**src/rtl/dbg_bridge_mux_if.sv**
```systemverilog
// Host and target debug pin bundle for dbg_bridge_mux.
// The bridge uses the master modport; the host and target models use the slave modport.
interface dbg_bridge_mux_if #(
  parameter int NUM_TGT = 2
) ();
  logic               host_p0;
  logic               host_p1;
  logic               host_p2;
  logic               host_p3;
  logic [NUM_TGT-1:0] tgt_tck;
  logic [NUM_TGT-1:0] tgt_tdi;
  logic [NUM_TGT-1:0] tgt_tms;
  logic [NUM_TGT-1:0] tgt_tdo;
  logic [NUM_TGT-1:0] tgt_urx;
  logic [NUM_TGT-1:0] tgt_utx;

  modport master (
    input  host_p0, host_p1, host_p2, tgt_tdo, tgt_utx,
    output host_p3, tgt_tck, tgt_tdi, tgt_tms, tgt_urx
  );

  modport slave (
    output host_p0, host_p1, host_p2, tgt_tdo, tgt_utx,
    input  host_p3, tgt_tck, tgt_tdi, tgt_tms, tgt_urx
  );
endinterface

```
**src/rtl/dbg_bridge_mux.sv**
```systemverilog
// Routes one shared JTAG/UART host debug port to one of NUM_TGT targets.
// Mode comes from a debounced jumper; target switches wait for an idle host link.
module dbg_bridge_mux #(
  parameter int NUM_TGT     = 2,
  parameter int SEL_W       = 3,
  parameter int DEB_CYCLES  = 65536,
  parameter int IDLE_CYCLES = 256,
  parameter int STRETCH_W   = 20,
  parameter int PWM_BITS    = 4,
  parameter int PWM_DUTY    = 2
) (
  input  logic             clk,
  input  logic             rst_n,
  dbg_bridge_mux_if.master bus,
  input  logic [SEL_W-1:0] tgt_sel,
  output logic             jmp_drive,
  input  logic             jmp_sense,
  output logic             mode,
  output logic [SEL_W-1:0] act_sel,
  output logic             led_pwm_g,
  output logic             led_pwm_b,
  output logic             led_pwm_r
);

  localparam int DEB_W  = (DEB_CYCLES > 1) ? $clog2(DEB_CYCLES) : 1;
  localparam int IDLE_W = (IDLE_CYCLES > 1) ? $clog2(IDLE_CYCLES) : 1;
  localparam logic [SEL_W:0]    NUM_TGT_L  = (SEL_W+1)'(NUM_TGT);
  localparam logic [DEB_W-1:0]  DEB_LAST   = DEB_W'(DEB_CYCLES - 1);
  localparam logic [IDLE_W-1:0] IDLE_LAST  = IDLE_W'(IDLE_CYCLES - 1);
  localparam logic [PWM_BITS:0] PWM_DUTY_L = (PWM_BITS+1)'(PWM_DUTY);

  typedef enum logic [1:0] {
    ST_RUN    = 2'd0,
    ST_DRAIN  = 2'd1,
    ST_SWITCH = 2'd2
  } sel_state_t;

  logic                 p0_s1_r, p0_s2_r, p0_s3_r;
  logic                 jmp_s1_r, jmp_s2_r;
  logic [SEL_W-1:0]     sel_s1_r, sel_s2_r;
  logic                 mode_r;
  logic [DEB_W-1:0]     deb_cnt_r;
  sel_state_t           state_r, state_nx_s;
  logic [IDLE_W-1:0]    idle_cnt_r, idle_nx_s;
  logic [SEL_W-1:0]     act_sel_r, act_nx_s;
  logic                 sel_err_r;
  logic [STRETCH_W-1:0] stretch_r;
  logic [PWM_BITS-1:0]  pwm_cnt_r;
  logic                 led_g_r, led_b_r, led_r_r;
  logic                 p0_edge_s;
  logic                 sel_valid_s;
  logic                 led_on_s;
  logic                 host_p3_s;
  logic [NUM_TGT-1:0]   tck_s, tdi_s, tms_s, urx_s;

  assign p0_edge_s   = p0_s2_r ^ p0_s3_r;
  assign sel_valid_s = ({1'b0, sel_s2_r} < NUM_TGT_L);
  assign led_on_s    = ({1'b0, pwm_cnt_r} < PWM_DUTY_L);

  // Two-flop synchronisers plus one extra host_p0 stage for edge detection.
  always_ff @(posedge clk) begin
    if (!rst_n) begin
      p0_s1_r  <= 1'b0;
      p0_s2_r  <= 1'b0;
      p0_s3_r  <= 1'b0;
      jmp_s1_r <= 1'b1;
      jmp_s2_r <= 1'b1;
      sel_s1_r <= '0;
      sel_s2_r <= '0;
    end else begin
      p0_s1_r  <= bus.host_p0;
      p0_s2_r  <= p0_s1_r;
      p0_s3_r  <= p0_s2_r;
      jmp_s1_r <= jmp_sense;
      jmp_s2_r <= jmp_s1_r;
      sel_s1_r <= tgt_sel;
      sel_s2_r <= sel_s1_r;
    end
  end

  // Jumper debounce: sense low means UART, so agreement is sense == ~mode.
  always_ff @(posedge clk) begin
    if (!rst_n) begin
      mode_r    <= 1'b0;
      deb_cnt_r <= '0;
    end else if (jmp_s2_r == ~mode_r) begin
      mode_r    <= mode_r;
      deb_cnt_r <= '0;
    end else if (deb_cnt_r == DEB_LAST) begin
      mode_r    <= ~mode_r;
      deb_cnt_r <= '0;
    end else begin
      mode_r    <= mode_r;
      deb_cnt_r <= deb_cnt_r + DEB_W'(1);
    end
  end

  // Select FSM next state: a change is only applied after the host link has been quiet.
  always_comb begin
    state_nx_s = state_r;
    idle_nx_s  = idle_cnt_r;
    act_nx_s   = act_sel_r;
    case (state_r)
      ST_RUN: begin
        if (sel_valid_s && (sel_s2_r != act_sel_r)) begin
          state_nx_s = ST_DRAIN;
          idle_nx_s  = '0;
        end else begin
          state_nx_s = ST_RUN;
        end
      end
      ST_DRAIN: begin
        if (!sel_valid_s || (sel_s2_r == act_sel_r)) begin
          state_nx_s = ST_RUN;
        end else if (p0_edge_s) begin
          idle_nx_s = '0;
        end else if (idle_cnt_r == IDLE_LAST) begin
          state_nx_s = ST_SWITCH;
        end else begin
          idle_nx_s = idle_cnt_r + IDLE_W'(1);
        end
      end
      ST_SWITCH: begin
        state_nx_s = ST_RUN;
        if (sel_valid_s) begin
          act_nx_s = sel_s2_r;
        end else begin
          act_nx_s = act_sel_r;
        end
      end
      default: begin
        state_nx_s = ST_RUN;
      end
    endcase
  end

  // Select FSM state, idle counter, applied target and error flag.
  always_ff @(posedge clk) begin
    if (!rst_n) begin
      state_r    <= ST_RUN;
      idle_cnt_r <= '0;
      act_sel_r  <= '0;
      sel_err_r  <= 1'b0;
    end else begin
      state_r    <= state_nx_s;
      idle_cnt_r <= idle_nx_s;
      act_sel_r  <= act_nx_s;
      sel_err_r  <= ~sel_valid_s;
    end
  end

  // Activity stretcher, free-running PWM phase and registered LED drives.
  always_ff @(posedge clk) begin
    if (!rst_n) begin
      stretch_r <= '0;
      pwm_cnt_r <= '0;
      led_g_r   <= 1'b0;
      led_b_r   <= 1'b0;
      led_r_r   <= 1'b0;
    end else begin
      if (p0_edge_s) begin
        stretch_r <= '1;
      end else if (stretch_r != '0) begin
        stretch_r <= stretch_r - STRETCH_W'(1);
      end else begin
        stretch_r <= '0;
      end
      pwm_cnt_r <= pwm_cnt_r + PWM_BITS'(1);
      led_g_r   <= led_on_s & (stretch_r != '0) & ~mode_r;
      led_b_r   <= led_on_s & (stretch_r != '0) & mode_r;
      led_r_r   <= led_on_s & ((state_r == ST_DRAIN) | sel_err_r);
    end
  end

  // Combinational pin routing: TCK is asynchronous to clk, idle level everywhere is 1.
  always_comb begin
    host_p3_s = 1'b1;
    tck_s     = '1;
    tdi_s     = '1;
    tms_s     = '1;
    urx_s     = '1;
    for (int k = 0; k < NUM_TGT; k++) begin
      if (act_sel_r == SEL_W'(k)) begin
        if (mode_r) begin
          urx_s[k]  = bus.host_p0;
          host_p3_s = bus.tgt_utx[k];
        end else begin
          tck_s[k]  = bus.host_p0;
          tdi_s[k]  = bus.host_p1;
          tms_s[k]  = bus.host_p2;
          host_p3_s = bus.tgt_tdo[k];
        end
      end else begin
        urx_s[k] = 1'b1;
      end
    end
  end

  assign bus.host_p3 = host_p3_s;
  assign bus.tgt_tck = tck_s;
  assign bus.tgt_tdi = tdi_s;
  assign bus.tgt_tms = tms_s;
  assign bus.tgt_urx = urx_s;
  assign jmp_drive   = 1'b0;
  assign mode        = mode_r;
  assign act_sel     = act_sel_r;
  assign led_pwm_g   = led_g_r;
  assign led_pwm_b   = led_b_r;
  assign led_pwm_r   = led_r_r;

endmodule
```
**src/flat_wrapper.sv**
```systemverilog
// flat-port wrapper written by rule: the top's interface ports become plain ports
module dbg_bridge_mux_flat 
#(
  parameter int NUM_TGT     = 2,
  parameter int SEL_W       = 3,
  parameter int DEB_CYCLES  = 65536,
  parameter int IDLE_CYCLES = 256,
  parameter int STRETCH_W   = 20,
  parameter int PWM_BITS    = 4,
  parameter int PWM_DUTY    = 2
)
  (clk, rst_n, tgt_sel, jmp_drive, jmp_sense, mode, act_sel, led_pwm_g, led_pwm_b, led_pwm_r, bus_host_p0, bus_host_p1, bus_host_p2, bus_tgt_tdo, bus_tgt_utx, bus_host_p3, bus_tgt_tck, bus_tgt_tdi, bus_tgt_tms, bus_tgt_urx);
  dbg_bridge_mux_if #(.NUM_TGT(NUM_TGT)) bus_i ();
  input  logic clk;
  input  logic rst_n;
  input  logic [SEL_W-1:0] tgt_sel;
  output logic jmp_drive;
  input  logic jmp_sense;
  output logic mode;
  output logic [SEL_W-1:0] act_sel;
  output logic led_pwm_g;
  output logic led_pwm_b;
  output logic led_pwm_r;
  input wire logic [$bits(bus_i.host_p0)-1:0] bus_host_p0;
  input wire logic [$bits(bus_i.host_p1)-1:0] bus_host_p1;
  input wire logic [$bits(bus_i.host_p2)-1:0] bus_host_p2;
  input wire logic [$bits(bus_i.tgt_tdo)-1:0] bus_tgt_tdo;
  input wire logic [$bits(bus_i.tgt_utx)-1:0] bus_tgt_utx;
  output wire logic [$bits(bus_i.host_p3)-1:0] bus_host_p3;
  output wire logic [$bits(bus_i.tgt_tck)-1:0] bus_tgt_tck;
  output wire logic [$bits(bus_i.tgt_tdi)-1:0] bus_tgt_tdi;
  output wire logic [$bits(bus_i.tgt_tms)-1:0] bus_tgt_tms;
  output wire logic [$bits(bus_i.tgt_urx)-1:0] bus_tgt_urx;
  assign bus_i.host_p0 = bus_host_p0;
  assign bus_i.host_p1 = bus_host_p1;
  assign bus_i.host_p2 = bus_host_p2;
  assign bus_i.tgt_tdo = bus_tgt_tdo;
  assign bus_i.tgt_utx = bus_tgt_utx;
  assign bus_host_p3 = bus_i.host_p3;
  assign bus_tgt_tck = bus_i.tgt_tck;
  assign bus_tgt_tdi = bus_i.tgt_tdi;
  assign bus_tgt_tms = bus_i.tgt_tms;
  assign bus_tgt_urx = bus_i.tgt_urx;
  dbg_bridge_mux #(.NUM_TGT(NUM_TGT), .SEL_W(SEL_W), .DEB_CYCLES(DEB_CYCLES), .IDLE_CYCLES(IDLE_CYCLES), .STRETCH_W(STRETCH_W), .PWM_BITS(PWM_BITS), .PWM_DUTY(PWM_DUTY)) u_core (.clk(clk), .rst_n(rst_n), .bus(bus_i), .tgt_sel(tgt_sel), .jmp_drive(jmp_drive), .jmp_sense(jmp_sense), .mode(mode), .act_sel(act_sel), .led_pwm_g(led_pwm_g), .led_pwm_b(led_pwm_b), .led_pwm_r(led_pwm_r));
endmodule
```
**config.mk**
```make
export PLATFORM = asap7
export DESIGN_NAME = dbg_bridge_mux_flat
export DESIGN_NICKNAME = d
export VERILOG_FILES = /design/src/rtl/dbg_bridge_mux_if.sv /design/src/rtl/dbg_bridge_mux.sv /design/src/flat_wrapper.sv
export SDC_FILE = /design/constraint.sdc
export NUM_CORES = 1
export LEC_CHECK = 0
export ABC_AREA = 1
export BUFFER_PORTS_ARGS = -buffer_cell BUFx2_ASAP7_75t_R
export CAP_MARGIN = 25
export CORE_MARGIN = 2
export CORE_UTILIZATION = 60
export CORNER = BC
export DETAILED_ROUTE_END_ITERATION = 10
export PLACE_DENSITY = 0.81
export SYNTH_ARGS = -nofsm -noshare
export SYNTH_HDL_FRONTEND = slang
export SYNTH_SLANG_ARGS = --single-unit
```
**constraint.sdc**
```tcl
# times in ps, capacitances in fF
create_clock -name clk -period 240 [get_ports clk]
set_input_delay 48 -clock clk [delete_from_list [all_inputs] [get_ports clk]]
set_output_delay 48 -clock clk [all_outputs]
set_load 1 [all_outputs]
```
# Yosys cells after proc, flatten, opt, wreduce, memory -nomap -nowiden
# Cells that the tools add are included.
totals:
  memories: 0
  output_inout_bits: 17
  mem_bits_rw: 0
  rom_bits: 0
  word_cells: 87
  latchBits: 0
  input_bits: 13
  register_bits: 69
op_classes:
  n_shift: 0
  n_bitwise: 10
  muxes: 28
  n_reduce_logical: 12
  n_mul: 0
  n_lt_le_gt_ge: 2
  eq_ne: 13
  div_mod_pow: 0
  n_addsub: 4
op_table:
  columns: ["op", "count"]
  rows:
  - ["two-way mux 20 bit", 2]
  - ["two-way mux 8 bit", 4]
  - ["nonzero test 20 bit", 1]
  - ["subtractor 20 x 1 -> 20 bit (second input constant)", 1]
  - ["two-way mux 1 bit", 17]
  - ["adder 16 x 1 -> 16 bit (second input constant)", 1]
  - ["equality test 16 bit (second input constant)", 1]
  - ["case mux 8 bit (2 select lines)", 1]
  - ["adder 8 x 1 -> 8 bit (second input constant)", 1]
  - ["equality test 8 bit (second input constant)", 1]
  - ["two-way mux 2 bit", 3]
  - ["AND reduction 2 bit", 3]
  - ["adder 4 x 1 -> 4 bit (second input constant)", 1]
  - ["bitwise AND 1 bit", 4]
  - ["< comparator 4 x 2 -> 1 bit (second input constant)", 1]
  - ["NOT 1 bit", 4]
  - ["case mux 2 bit (2 select lines)", 1]
  - ["AND reduction 4 bit", 1]
  - ["equality test 3 x 1 -> 1 bit (second input constant)", 1]
  - ["equality test 3 bit", 1]
  - ["logical NOT 3 bit", 1]
  - ["< comparator 3 x 2 -> 1 bit (second input constant)", 1]
  - ["inequality test 3 x 1 -> 1 bit (second input constant)", 1]
  - ["inequality test 3 x 2 -> 1 bit (second input constant)", 1]
  - ["other kinds (15)", 15]

# Logic depth before layout (Yosys ltp)
# Gate-level depths: netlist (run 1).
logic_depth:
  depth_word: 5
  depth_mapped: 8
  mapped_depth_nobuf: 8

# Worst setup path before layout (run 1)
# OpenSTA, ideal clock, no wires.
synth_path:
  kind: "reg2reg"
  startpoint: "register u_core.stretch_r[0]"
  endpoint: "register u_core.stretch_r[13]"
  required_ps: 226.2
  synth_period_minus_slack_ps: 199.1
  path_buffers: 1
  path_slack_ps: 40.9
  setup_ps: 13.8
  path_stages_with_launch: 9
  arrival_time_ps: 185.2
  cell_sequence: "DFFHQNx1 -> NAND2x2 -> NOR2x2 -> NAND2x2 -> NOR2x2 -> NAND3x2 -> BUFx12f -> OAI21x1 -> AOI21x1"
synth_between:
  elab_chain_cells: 3
  word_cells_on_any_way: 4
  cone_classes: "add/sub: 1; mux: 2; reduce/logical: 1"
synth_rtl:
  columns: ["item", "line_no", "rtl"]
  rows:
  - ["from (decl)", "dbg_bridge_mux.sv:47", "logic [STRETCH_W-1:0] stretch_r;"]
  - ["from (signal assigned)", "dbg_bridge_mux.sv:164", "stretch_r <= stretch_r - STRETCH_W'(1);"]
  - ["subtractor 20 x 1 -> 20 bit or nonzero test 20 bit (tied branches)", "dbg_bridge_mux.sv:164, dbg_bridge_mux.sv:163", null]
  - ["two-way mux 20 bit *", "dbg_bridge_mux.sv:163", "end else if (stretch_r != '0) begin"]
  - ["two-way mux 20 bit *", "dbg_bridge_mux.sv:161", "if (p0_edge_s) begin"]
# Mark *: on every way between the ends. The rest lies on a longest branch, timed or not.
# A chain may end at the register's enable or synchronous reset.

# Worst setup path after layout (run 1)
layout_path:
  startpoint: "register u_core.mode_r, in the netlist u_core.mode"
  endpoint: "output bus_host_p3"
layout_between:
  elab_chain_cells: 3
  word_cells_on_any_way: 4
  cone_classes: "mux: 4"
layout_rtl:
  columns: ["item", "line_no", "rtl"]
  rows:
  - ["from (decl)", "dbg_bridge_mux.sv:41", "logic mode_r;"]
  - ["from (signal assigned)", "dbg_bridge_mux.sv:87", "mode_r <= mode_r;"]
  - ["from (signal assigned)", "dbg_bridge_mux.sv:90", "mode_r <= ~mode_r;"]
  - ["from (signal assigned)", "dbg_bridge_mux.sv:93", "mode_r <= mode_r;"]
  - ["two-way mux 1 bit", "dbg_bridge_mux.sv:184", "if (mode_r) begin"]
  - ["two-way mux 1 bit", "dbg_bridge_mux.sv:183", "if (act_sel_r == SEL_W'(k)) begin"]
  - ["two-way mux 1 bit *", "dbg_bridge_mux.sv:183", null]
  - ["to (decl)", "flat_wrapper.sv:29", "output wire logic [$bits(bus_i.host_p3)-1:0] bus_host_p3;"]
# Marked as above.

==> flow_summary.ini, run 1 <==
[floorplanning]
core_um2 = 86.3
die_y_um = 13.5
fp.dieArea_um2 = 182
row_count = 34
start_util_pct = 62.6
pin_count = 30
die_w_um = 13.5

[yosys]
syn_area_um2 = 54.0
ys_seq_area_share_pct = 37.3
synth-seq-cells = 69
synth_fa_ha_area_share_pct = 0
synth_compound_area_share_pct = 14.2
synth_comb_area_leader = simple AND/OR/NAND/NOR gates
synth_area_leaders = DFFHQNx1 37%, NAND2x1 8.3%, NOR2x1 8.3%, AOI21x1 7.8%, NAND3x1 4.8%
synth_top_area_cell = DFFHQNx1
yosysWarnings = 1
syn_nets = 408
synth_cell_types = 32
avgSynthCellArea_um2 = 0.137
synthSimpleGateAreaFrac_pct = 36.7
synthXorXnorAreaFrac_pct = 6.24
netlist.area_leader.share_pct = 37.3
syn_inst = 395

[sta]
slew_headroom_pct = 71.1
max_freq_mhz = 4320
rsz0062_at_grt = no
setup_viol = 0
hold_violations = 0
worst_pin_slew_ps = 92.4
tns_ps = 0
maxSlewViolCount = 0
layout_worst_path_cycle_share_pct = 96.4
skew_ps = 4.01
fin_crit_ps = 231

[power]
power_frac_comb_pct = 21.6
p_leak_nw = 36.6
seqPwrFrac_pct = 44.2
max-vdd-ir-drop_mv = 6.03
internal_power_mw = 0.784
switching_share_pct = 30.8
p_sw_mw = 0.349
clkPwrFrac_pct = 34.2
powerDensity_mw_per_mm2 = 19000

[placed_design]
portBuffers = 28
gp_congestion = 0.565
place_hpwl_um = 571

[grt]
top_usage_layer = M3
grt_pass1_wl_um = 1350
track_usage_pct = 5.48
grt_use_m4_pct = 2.27
grt_max_degree = 36
gr-total-overflow = 0
grt_pass1_vias = 3166
use_m2_pct = 10.7
use_m3_pct = 11.7

[cts]
clkSlewWorstSetupHoldPaths_ps = 29
cts_buffer_depth = 2
cts-htree-levels = 3
cts_root_buf = BUFx2
clock_sinks = 69
cts_tree = done
worstSkewPairLatency_ps = 47
numCtsBuffers = 9

[worst_setup_path]
crit_type = reg2out
r2r_start = u_core.stretch_r[4]
cp_max_fo = 6
end_kind = output pin
startpoint_type = flip-flop
cp.required_ps = 192
arrival_ps = 183
crit_path_start = u_core.mode

[routing]
ant_nets = 0
drt-wirelength-per-cell_um = 1.54
drtIter0Drc = 110
viasPerCell = 6.32
drtPass1Iterations = 3
dr_total_vias = 3175
wirelength_um = 773
drc = 0

[final_layout]
layout_common_cells = 68 x DFFHQNx1, 51 x NAND2x1, 51 x NOR2x1
nNetsFinal = 442
diodes = 0
layout_commonest_cell = DFFHQNx1
final_util_pct = 69.2
drive_gt1_share_pct = 28.1
area_delta_synth_final_pct = 10.5
fillCellCount = 448

[flow_run]
maxCapViolCount = 0

[hold_path]
hp-class = in2reg
hold_start = tgt_sel[2]

[status]
outcome = finished clean
## flip-flops by register name (all words and copies together) (netlist names), 2 cells and up
register and flops:
u_core.act_sel 3, u_core.sel_s1_r 3, u_core.deb_cnt_r 16, u_core.state_r 2
u_core.pwm_cnt_r 4, u_core.sel_s2_r 3, u_core.idle_cnt_r 8, u_core.stretch_r 20
## kinds of logic (layout without fill, tap and decap cells)
group / Yosys count / count (layout)
xor+xnor: 21 / 21
simple gates: 187 / 187
buf+inv: 48 / 87
other cells: 1 / 1
compound gates: 69 / 69
flops: 69 / 69
## metal layers
metal / wire length (um) / share of wire, %
M4: 56 / 7.2
M2: 291 / 38
M3: 402 / 52
M5: 23 / 3.0
M7: 0 / 0
M6: 0 / 0
## critical path, cell delays in order (launching register included)
cell and delay, ps:
DFFHQNx2 55, AND2x2 21, AO21x1 15, AO21x1 15, AO21x1 15, BUFx2 14
## power by group through the flow
stage / registers (mW) / logic (mW) / clock network [mW]
global placement: 0.517 / 0.243 / 0
global route: 0.503 / 0.258 / 0.407
floorplan: 0.515 / 0.224 / 0
CTS: 0.501 / 0.246 / 0.394
detailed placement: 0.518 / 0.245 / 0
finish: 0.501 / 0.245 / 0.388
## metrics by stage
step	hold slack (ps)	power [mW]	instance area, um2	setup WS [ps]	cells
6_report	9.80	1.13	59.6	8.69	502
5_1_grt	5.56	1.17	59.6	1.31	502
4_1_cts	8.33	1.14	59.5	3.10	501
3_5_place_dp	30.8	0.763	57.3	33.5	485
3_3_place_gp	30.8	0.760	57.3	37.3	485
2_1_floorplan	30.4	0.739	54.0	40.9	395
## repair_timing
| action | 4_1_cts | 5_1_grt |
|---|---|---|
| hold buffers | 0 | 0 |
| setup buffers | 0 | 1 |
| setup endpoints to repair | 7 | 7 |
| resized for setup | 1 | 1 |
## final cells by class
class                           instances  area [um2]  share of cell area (%)
Clock inverter                          3       0.335                   0.562
Tie cell                                1      0.0437                  0.0733
Clock buffer                           13        1.88                    3.15
Timing Repair Buffer                   35        2.77                    4.64
Inverter                               36        1.63                    2.74
Sequential cell                        69        20.1                    33.8
Tap cell                               68        1.98                    3.32
Multi-Input combinational cell        277        30.9                    51.7
## path summary, 6_finish.rpt
| kind | endpoint | slack [ps] | cells after the start |
|---|---|---|---|
| setup / recovery | bus_host_p3 | 9 | 5 |
| hold / removal | u_core.sel_s1_r[2] | 10 | 2 |
| setup reg to reg | u_core.stretch_r[15] | 26 | 7 |
| hold reg to reg | u_core.jmp_s2_r | 32 | 1 |
## synthesized netlist by cell type
master     n
AND2x2    16
AND3x1     9
AND4x1     4
AO21x1    12
AOI211x1   1
AOI21x1   36
BUFx12f    2
BUFx2      8
BUFx3      1
BUFx4f     1
DFFHQNx1  69
INVx1     35
INVx4      1
NAND2x1   51
NAND2x2    7
NAND3x1   16
NAND3x2    2
NOR2x1    51
NOR2x2    10
NOR3x1     2
NOR3x2     2
OA211x2    1
OA21x2     5
OAI21x1   14
OR2x2      2
OR2x6      1
OR3x1      1
OR3x2      1
OR4x1     12
TIELOx1    1
XNOR2x2   12
XOR2x2     9
Note: power is estimated with default switching activity, not from simulation.
==> inputs of run 2 (changes only) <==
--- a/config.mk
+++ b/config.mk
@@ -13,6 +13,7 @@
 export CORNER = BC
 export DETAILED_ROUTE_END_ITERATION = 10
 export PLACE_DENSITY = 0.81
+export SETUP_SLACK_MARGIN = 20.0
 export SYNTH_ARGS = -nofsm -noshare
 export SYNTH_HDL_FRONTEND = slang
 export SYNTH_SLANG_ARGS = --single-unit
==> constraint.sdc (replaced) <==
# times in ps, capacitances in fF
create_clock -name clk -period 240 [get_ports clk]
set_input_delay 48 -clock clk [delete_from_list [all_inputs] [get_ports clk]]
set_output_delay 48 -clock clk [all_outputs]
set_load 10 [all_outputs]
==> run 2 against run 1 <==
Compared with the run above: sequential share of layout area shrank 0.60 points; global-route usage grew 0.21 points; critical path depth is the same; total power shrank 3.5%; die area is the same; sequential cell count is the same; register-to-register slack gained 3 ps; first-iteration DRC count shrank 33%; via count grew 0.88%; clock skew grew 0.13 ps; sequential power is essentially flat; clock power shrank 14%; critical endpoint unchanged; largest cell class unchanged.
==> flow_summary.ini, run 2 (synthesized netlist as in run 1, its figures left out) <==
[sta]
max_freq_mhz = 4260
slew_headroom_pct = 64.1
worst_pin_slew_ps = 115
layout_worst_path_cycle_share_pct = 97.8
maxSlewViolCount = 0
setup_viol = 0
rsz0062_at_grt = yes
fin_crit_ps = 235
skew_ps = 4.14
hold_violations = 0

[routing]
wirelength_um = 800
wl_m2_um = 311
viasPerCell = 6.28
drt-wirelength-per-cell_um = 1.57
dr_total_vias = 3203
topRoutingLayerUsed = M5
ant_nets = 0
drc = 0
dr_wl_m3_um = 412
wl_m4_um = 52
drtIter0Drc = 74
drtPass1Iterations = 4

[final_layout]
stdcell_count = 510
layout_commonest_cell = DFFHQNx1
drive_gt1_share_pct = 29.4
nNetsFinal = 450
top_register = u_core.stretch_r
final_util_pct = 70.4
largestRegisters = u_core.stretch_r (20), u_core.deb_cnt_r (16), u_core.idle_cnt_r (8)
diodes = 0
largest_reg_flops = 20
area_delta_synth_final_pct = 12.5
layout_common_cells = 68 x DFFHQNx1, 51 x NAND2x1, 51 x NOR2x1

[grt]
gr-total-overflow = 0
grt_pass1_vias = 3120
track_usage_pct = 5.69
grt_max_degree = 36
grt_pass1_wl_um = 1380

[floorplanning]
die_w_um = 13.5
fp.dieArea_um2 = 182
row_count = 34
start_util_pct = 62.6
pin_count = 30
die_y_um = 13.5
core_um2 = 86.3

[status]
outcome = finished clean

[cts]
clkSlewWorstSetupHoldPaths_ps = 29
cts_buffer_depth = 2
cts-htree-levels = 3
clock_sinks = 69
numCtsBuffers = 9
cts_root_buf = BUFx2
cts_tree = done
worstSkewPairLatency_ps = 47

[power]
p_leak_nw = 38.6
max-vdd-ir-drop_mv = 7.02
power_mw = 1.09
powerDensity_mw_per_mm2 = 18000

[flow_run]
maxCapViolCount = 0

[worst_setup_path]
cp_max_fo = 4
arrival_ps = 187
startpoint_type = flip-flop
crit_type = reg2out
end_kind = output pin
cp.required_ps = 192

[placed_design]
portBuffers = 28
place_hpwl_um = 585
gp_congestion = 0.568
place_inst = 486

[hold_path]
hp-class = in2reg
run 2: changes by cell type in the layout (fill, tap and decap cells not counted):
| cell | delta |
|---|---|
| INVx3 | +1 |
| CKINVDCx5p33 | +1 |
| BUFx6f | +4 |
| INVx6 | -1 |
| BUFx4f | +6 |
| BUFx2 | -9 |
| BUFx3 | +7 |
| BUFx24 | -1 |
run 2: path summary, 6_finish.rpt:
kind	from	end	slack [ps]	depth (start not counted)
worst min register to register	u_core.jmp_s1_r	u_core.jmp_s2_r	31	1
worst max register to register	u_core.stretch_r[8]	u_core.stretch_r[15]	28	8
worst max-delay path	u_core.mode	bus_host_p3	5	5
worst min-delay path	tgt_sel[2]	u_core.sel_s1_r[2]	10	2
run 2: area by class of cell:
class	instances	area, um2
clock buffers	12	1.44
clock inverters	4	0.612
fillers	446	25.5
inverters	36	1.63
multi-input cells	277	30.9
flip-flops and latches	69	20.1
well taps	68	1.98
tie cells	1	0.0437
repair buffers	43	4.01
run 2: stage by stage:
stage,setup TNS [ps],setup WS [ps],hold slack (ps),instance area [um2]
after floorplan,0,20.6,30.4,54.0
after global placement,0,36.9,30.5,57.3
after detailed placement,0,33.4,30.9,57.3
after CTS,0,6.90,8.40,60.1
after global routing,-2.11,-2.11,5.56,60.7
final,0,5.33,9.58,60.7
run 2: timing repair:
| item | in CTS | in global routing |
|---|---|---|
| setup buffers | 3 | 5 |
| hold buffers | 0 | 0 |
| pin swaps | 2 | 2 |
| resized for setup | 20 | 4 |
| endpoints found under the setup margin | 10 | 19 |
run 2: per-layer routing:
layer  vias up  track usage (%)
M7           -                0
M4          30             2.40
M2        1739             11.7
M6           0                0
M3          79             11.6
M1        1355                -
M5           0             1.99
run 2: report_power, final:
group | internal (mW) | switching, mW
Clock | 0.158 | 0.176
Sequential | 0.469 | 0.0315
Combinational | 0.108 | 0.152
Total | 0.735 | 0.359
run 2: worst max-delay path, stage by stage (launching register included):
cell      delay, ps
DFFHQNx2         52
AND2x2           19
AO21x1           16
AO21x1           16
AO21x1           18
BUFx6f           17
==> inputs of run 3 (changes only) <==
--- a/config.mk
+++ b/config.mk
@@ -11,8 +11,9 @@
 export CORE_MARGIN = 2
 export CORE_UTILIZATION = 60
 export CORNER = BC
+export CTS_CLUSTER_SIZE = 24
 export DETAILED_ROUTE_END_ITERATION = 10
-export PLACE_DENSITY = 0.81
+export PLACE_DENSITY = 0.8
 export SETUP_SLACK_MARGIN = 20.0
 export SYNTH_ARGS = -nofsm -noshare
 export SYNTH_HDL_FRONTEND = slang
==> run 3 against run 2 <==
Compared with the run above: maximum frequency rose by 0.12%; core utilization increased by 0.10 points; critical path depth unchanged; highest routed layer unchanged.
==> flow_summary.ini, run 3 (synthesized netlist as in run 1, its figures left out) <==
[grt]
grt_pass1_vias = 3212
grt_pass1_wl_um = 1360
gr-total-overflow = 0
track_usage_pct = 5.65
grt_max_degree = 36

[floorplanning]
start_util_pct = 62.6
pin_count = 30
die_w_um = 13.5
fp.dieArea_um2 = 182
core_um2 = 86.3
die_y_um = 13.5
row_count = 34

[final_layout]
layout_commonest_cell = DFFHQNx1
area_delta_synth_final_pct = 12.7
drive_gt1_share_pct = 29.8
largest_reg_flops = 20
stdcell_count = 511
largestRegisters = u_core.stretch_r (20), u_core.deb_cnt_r (16), u_core.idle_cnt_r (8)
top_register = u_core.stretch_r
nNetsFinal = 451
diodes = 0
layout_common_cells = 67 x DFFHQNx1, 51 x NOR2x1, 50 x NAND2x1

[worst_setup_path]
cp_max_fo = 6
r2r_start = u_core.idle_cnt_r[0]
timing.rr.end = u_core.idle_cnt_r[0]
r2r_slack_ps = 34
arrival_ps = 186
crit_type = reg2out
startpoint_type = flip-flop
r2r_cells = 7
cp.required_ps = 192
end_kind = output pin

[hold_path]
hp-class = in2reg
holdPathStages = 2
min_to = u_core.sel_s1_r[0]
hold_start = tgt_sel[0]

[placed_design]
portBuffers = 28
gp_congestion = 0.544
place_hpwl_um = 595
place_inst = 486

[power]
power_frac_comb_pct = 24.6
powerDensity_mw_per_mm2 = 17200
p_leak_nw = 38.5
seqPwrFrac_pct = 47.8
switching_share_pct = 35.3
max-vdd-ir-drop_mv = 5.61
clkPwrFrac_pct = 27.6
internal_power_mw = 0.678
p_sw_mw = 0.370

[routing]
drc = 0
drt-wirelength-per-cell_um = 1.58
wirelength_um = 805
viasPerCell = 6.26
drtIter0Drc = 72
dr_total_vias = 3197
drtPass1Iterations = 2
ant_nets = 0

[sta]
setup_viol = 0
maxSlewViolCount = 0
tns_ps = 0
slew_headroom_pct = 78.4
layout_worst_path_cycle_share_pct = 97.7
fin_crit_ps = 234
max_freq_mhz = 4270
rsz0062_at_grt = yes
hold_violations = 0
worst_pin_slew_ps = 69.2
skew_ps = 4.35

[cts]
cts_root_buf = BUFx2
clock_sinks = 69
worstSkewPairLatency_ps = 48
clkSlewWorstSetupHoldPaths_ps = 31
cts_buffer_depth = 2
ctsHoldBuffers = 0
cts_tree = done
numCtsBuffers = 9
cts-htree-levels = 3

[status]
outcome = finished clean

[flow_run]
maxCapViolCount = 0
## run 3: worst max-delay path by stage
stage,from,endpoint,slack [ps],cells past startpoint
floorplan,u_core.mode,bus_host_p3,21,5
global placement,u_core.stretch_r[4],u_core.stretch_r[8],35,7
detailed placement,u_core.deb_cnt_r[0],u_core.deb_cnt_r[15],32,7
CTS,u_core.mode,bus_host_p3,5,5
global route,u_core.mode,bus_host_p3,-2,5
finish,u_core.mode,bus_host_p3,6,5
## run 3: repair_timing
action,4_1_cts,5_1_grt
resized for setup,17,8
endpoints found under the setup margin,9,16
pin swaps,1,2
gates cloned,0,0
setup buffers,4,5
## run 3: power by group through the flow
stage	Sequential, mW	Combinational [mW]	Clock [mW]
after floorplan	0.515	0.233	0
after global placement	0.518	0.252	0
after detailed placement	0.518	0.255	0
after CTS	0.501	0.257	0.291
after global routing	0.503	0.272	0.305
final	0.501	0.258	0.289
## run 3: area by class of cell
| class | count | area, um2 |
|---|---|---|
| multi-input combinational | 277 | 30.9 |
| fill | 469 | 25.4 |
| sequential | 69 | 20.1 |
| timing repair buffer | 44 | 4.16 |
| tap | 68 | 1.98 |
| inverter | 36 | 1.62 |
| clock inverter | 6 | 1.05 |
| clock buffer | 10 | 0.889 |
| tie | 1 | 0.0437 |
## run 3: worst max-delay path, cell delays in order, from the launching register on
cell      delay, ps
DFFHQNx2         53
AND2x2           19
AO21x1           15
AO21x1           15
AO21x1           17
BUFx6f           16
## run 3: stage by stage
step	hold slack (ps)	power, mW	instance area, um2	setup slack (ps)	util, %
3_3_place_gp	31.0	0.769	57.4	34.7	66.5
5_1_grt	3.74	1.08	60.8	-1.87	70.5
6_report	7.47	1.05	60.8	5.60	70.5
3_5_place_dp	31.0	0.773	57.4	31.9	66.5
2_1_floorplan	30.4	0.748	54.0	20.6	-
4_1_cts	7.27	1.05	60.0	5.43	69.6
## run 3: routing by layer
metal | routed length, um | global-route usage [%]
M2 | 293 | 10.8
M3 | 436 | 12.5
M4 | 51 | 2.64
M5 | 24 | 1.41
M6 | 0 | 0
M7 | 0 | 0
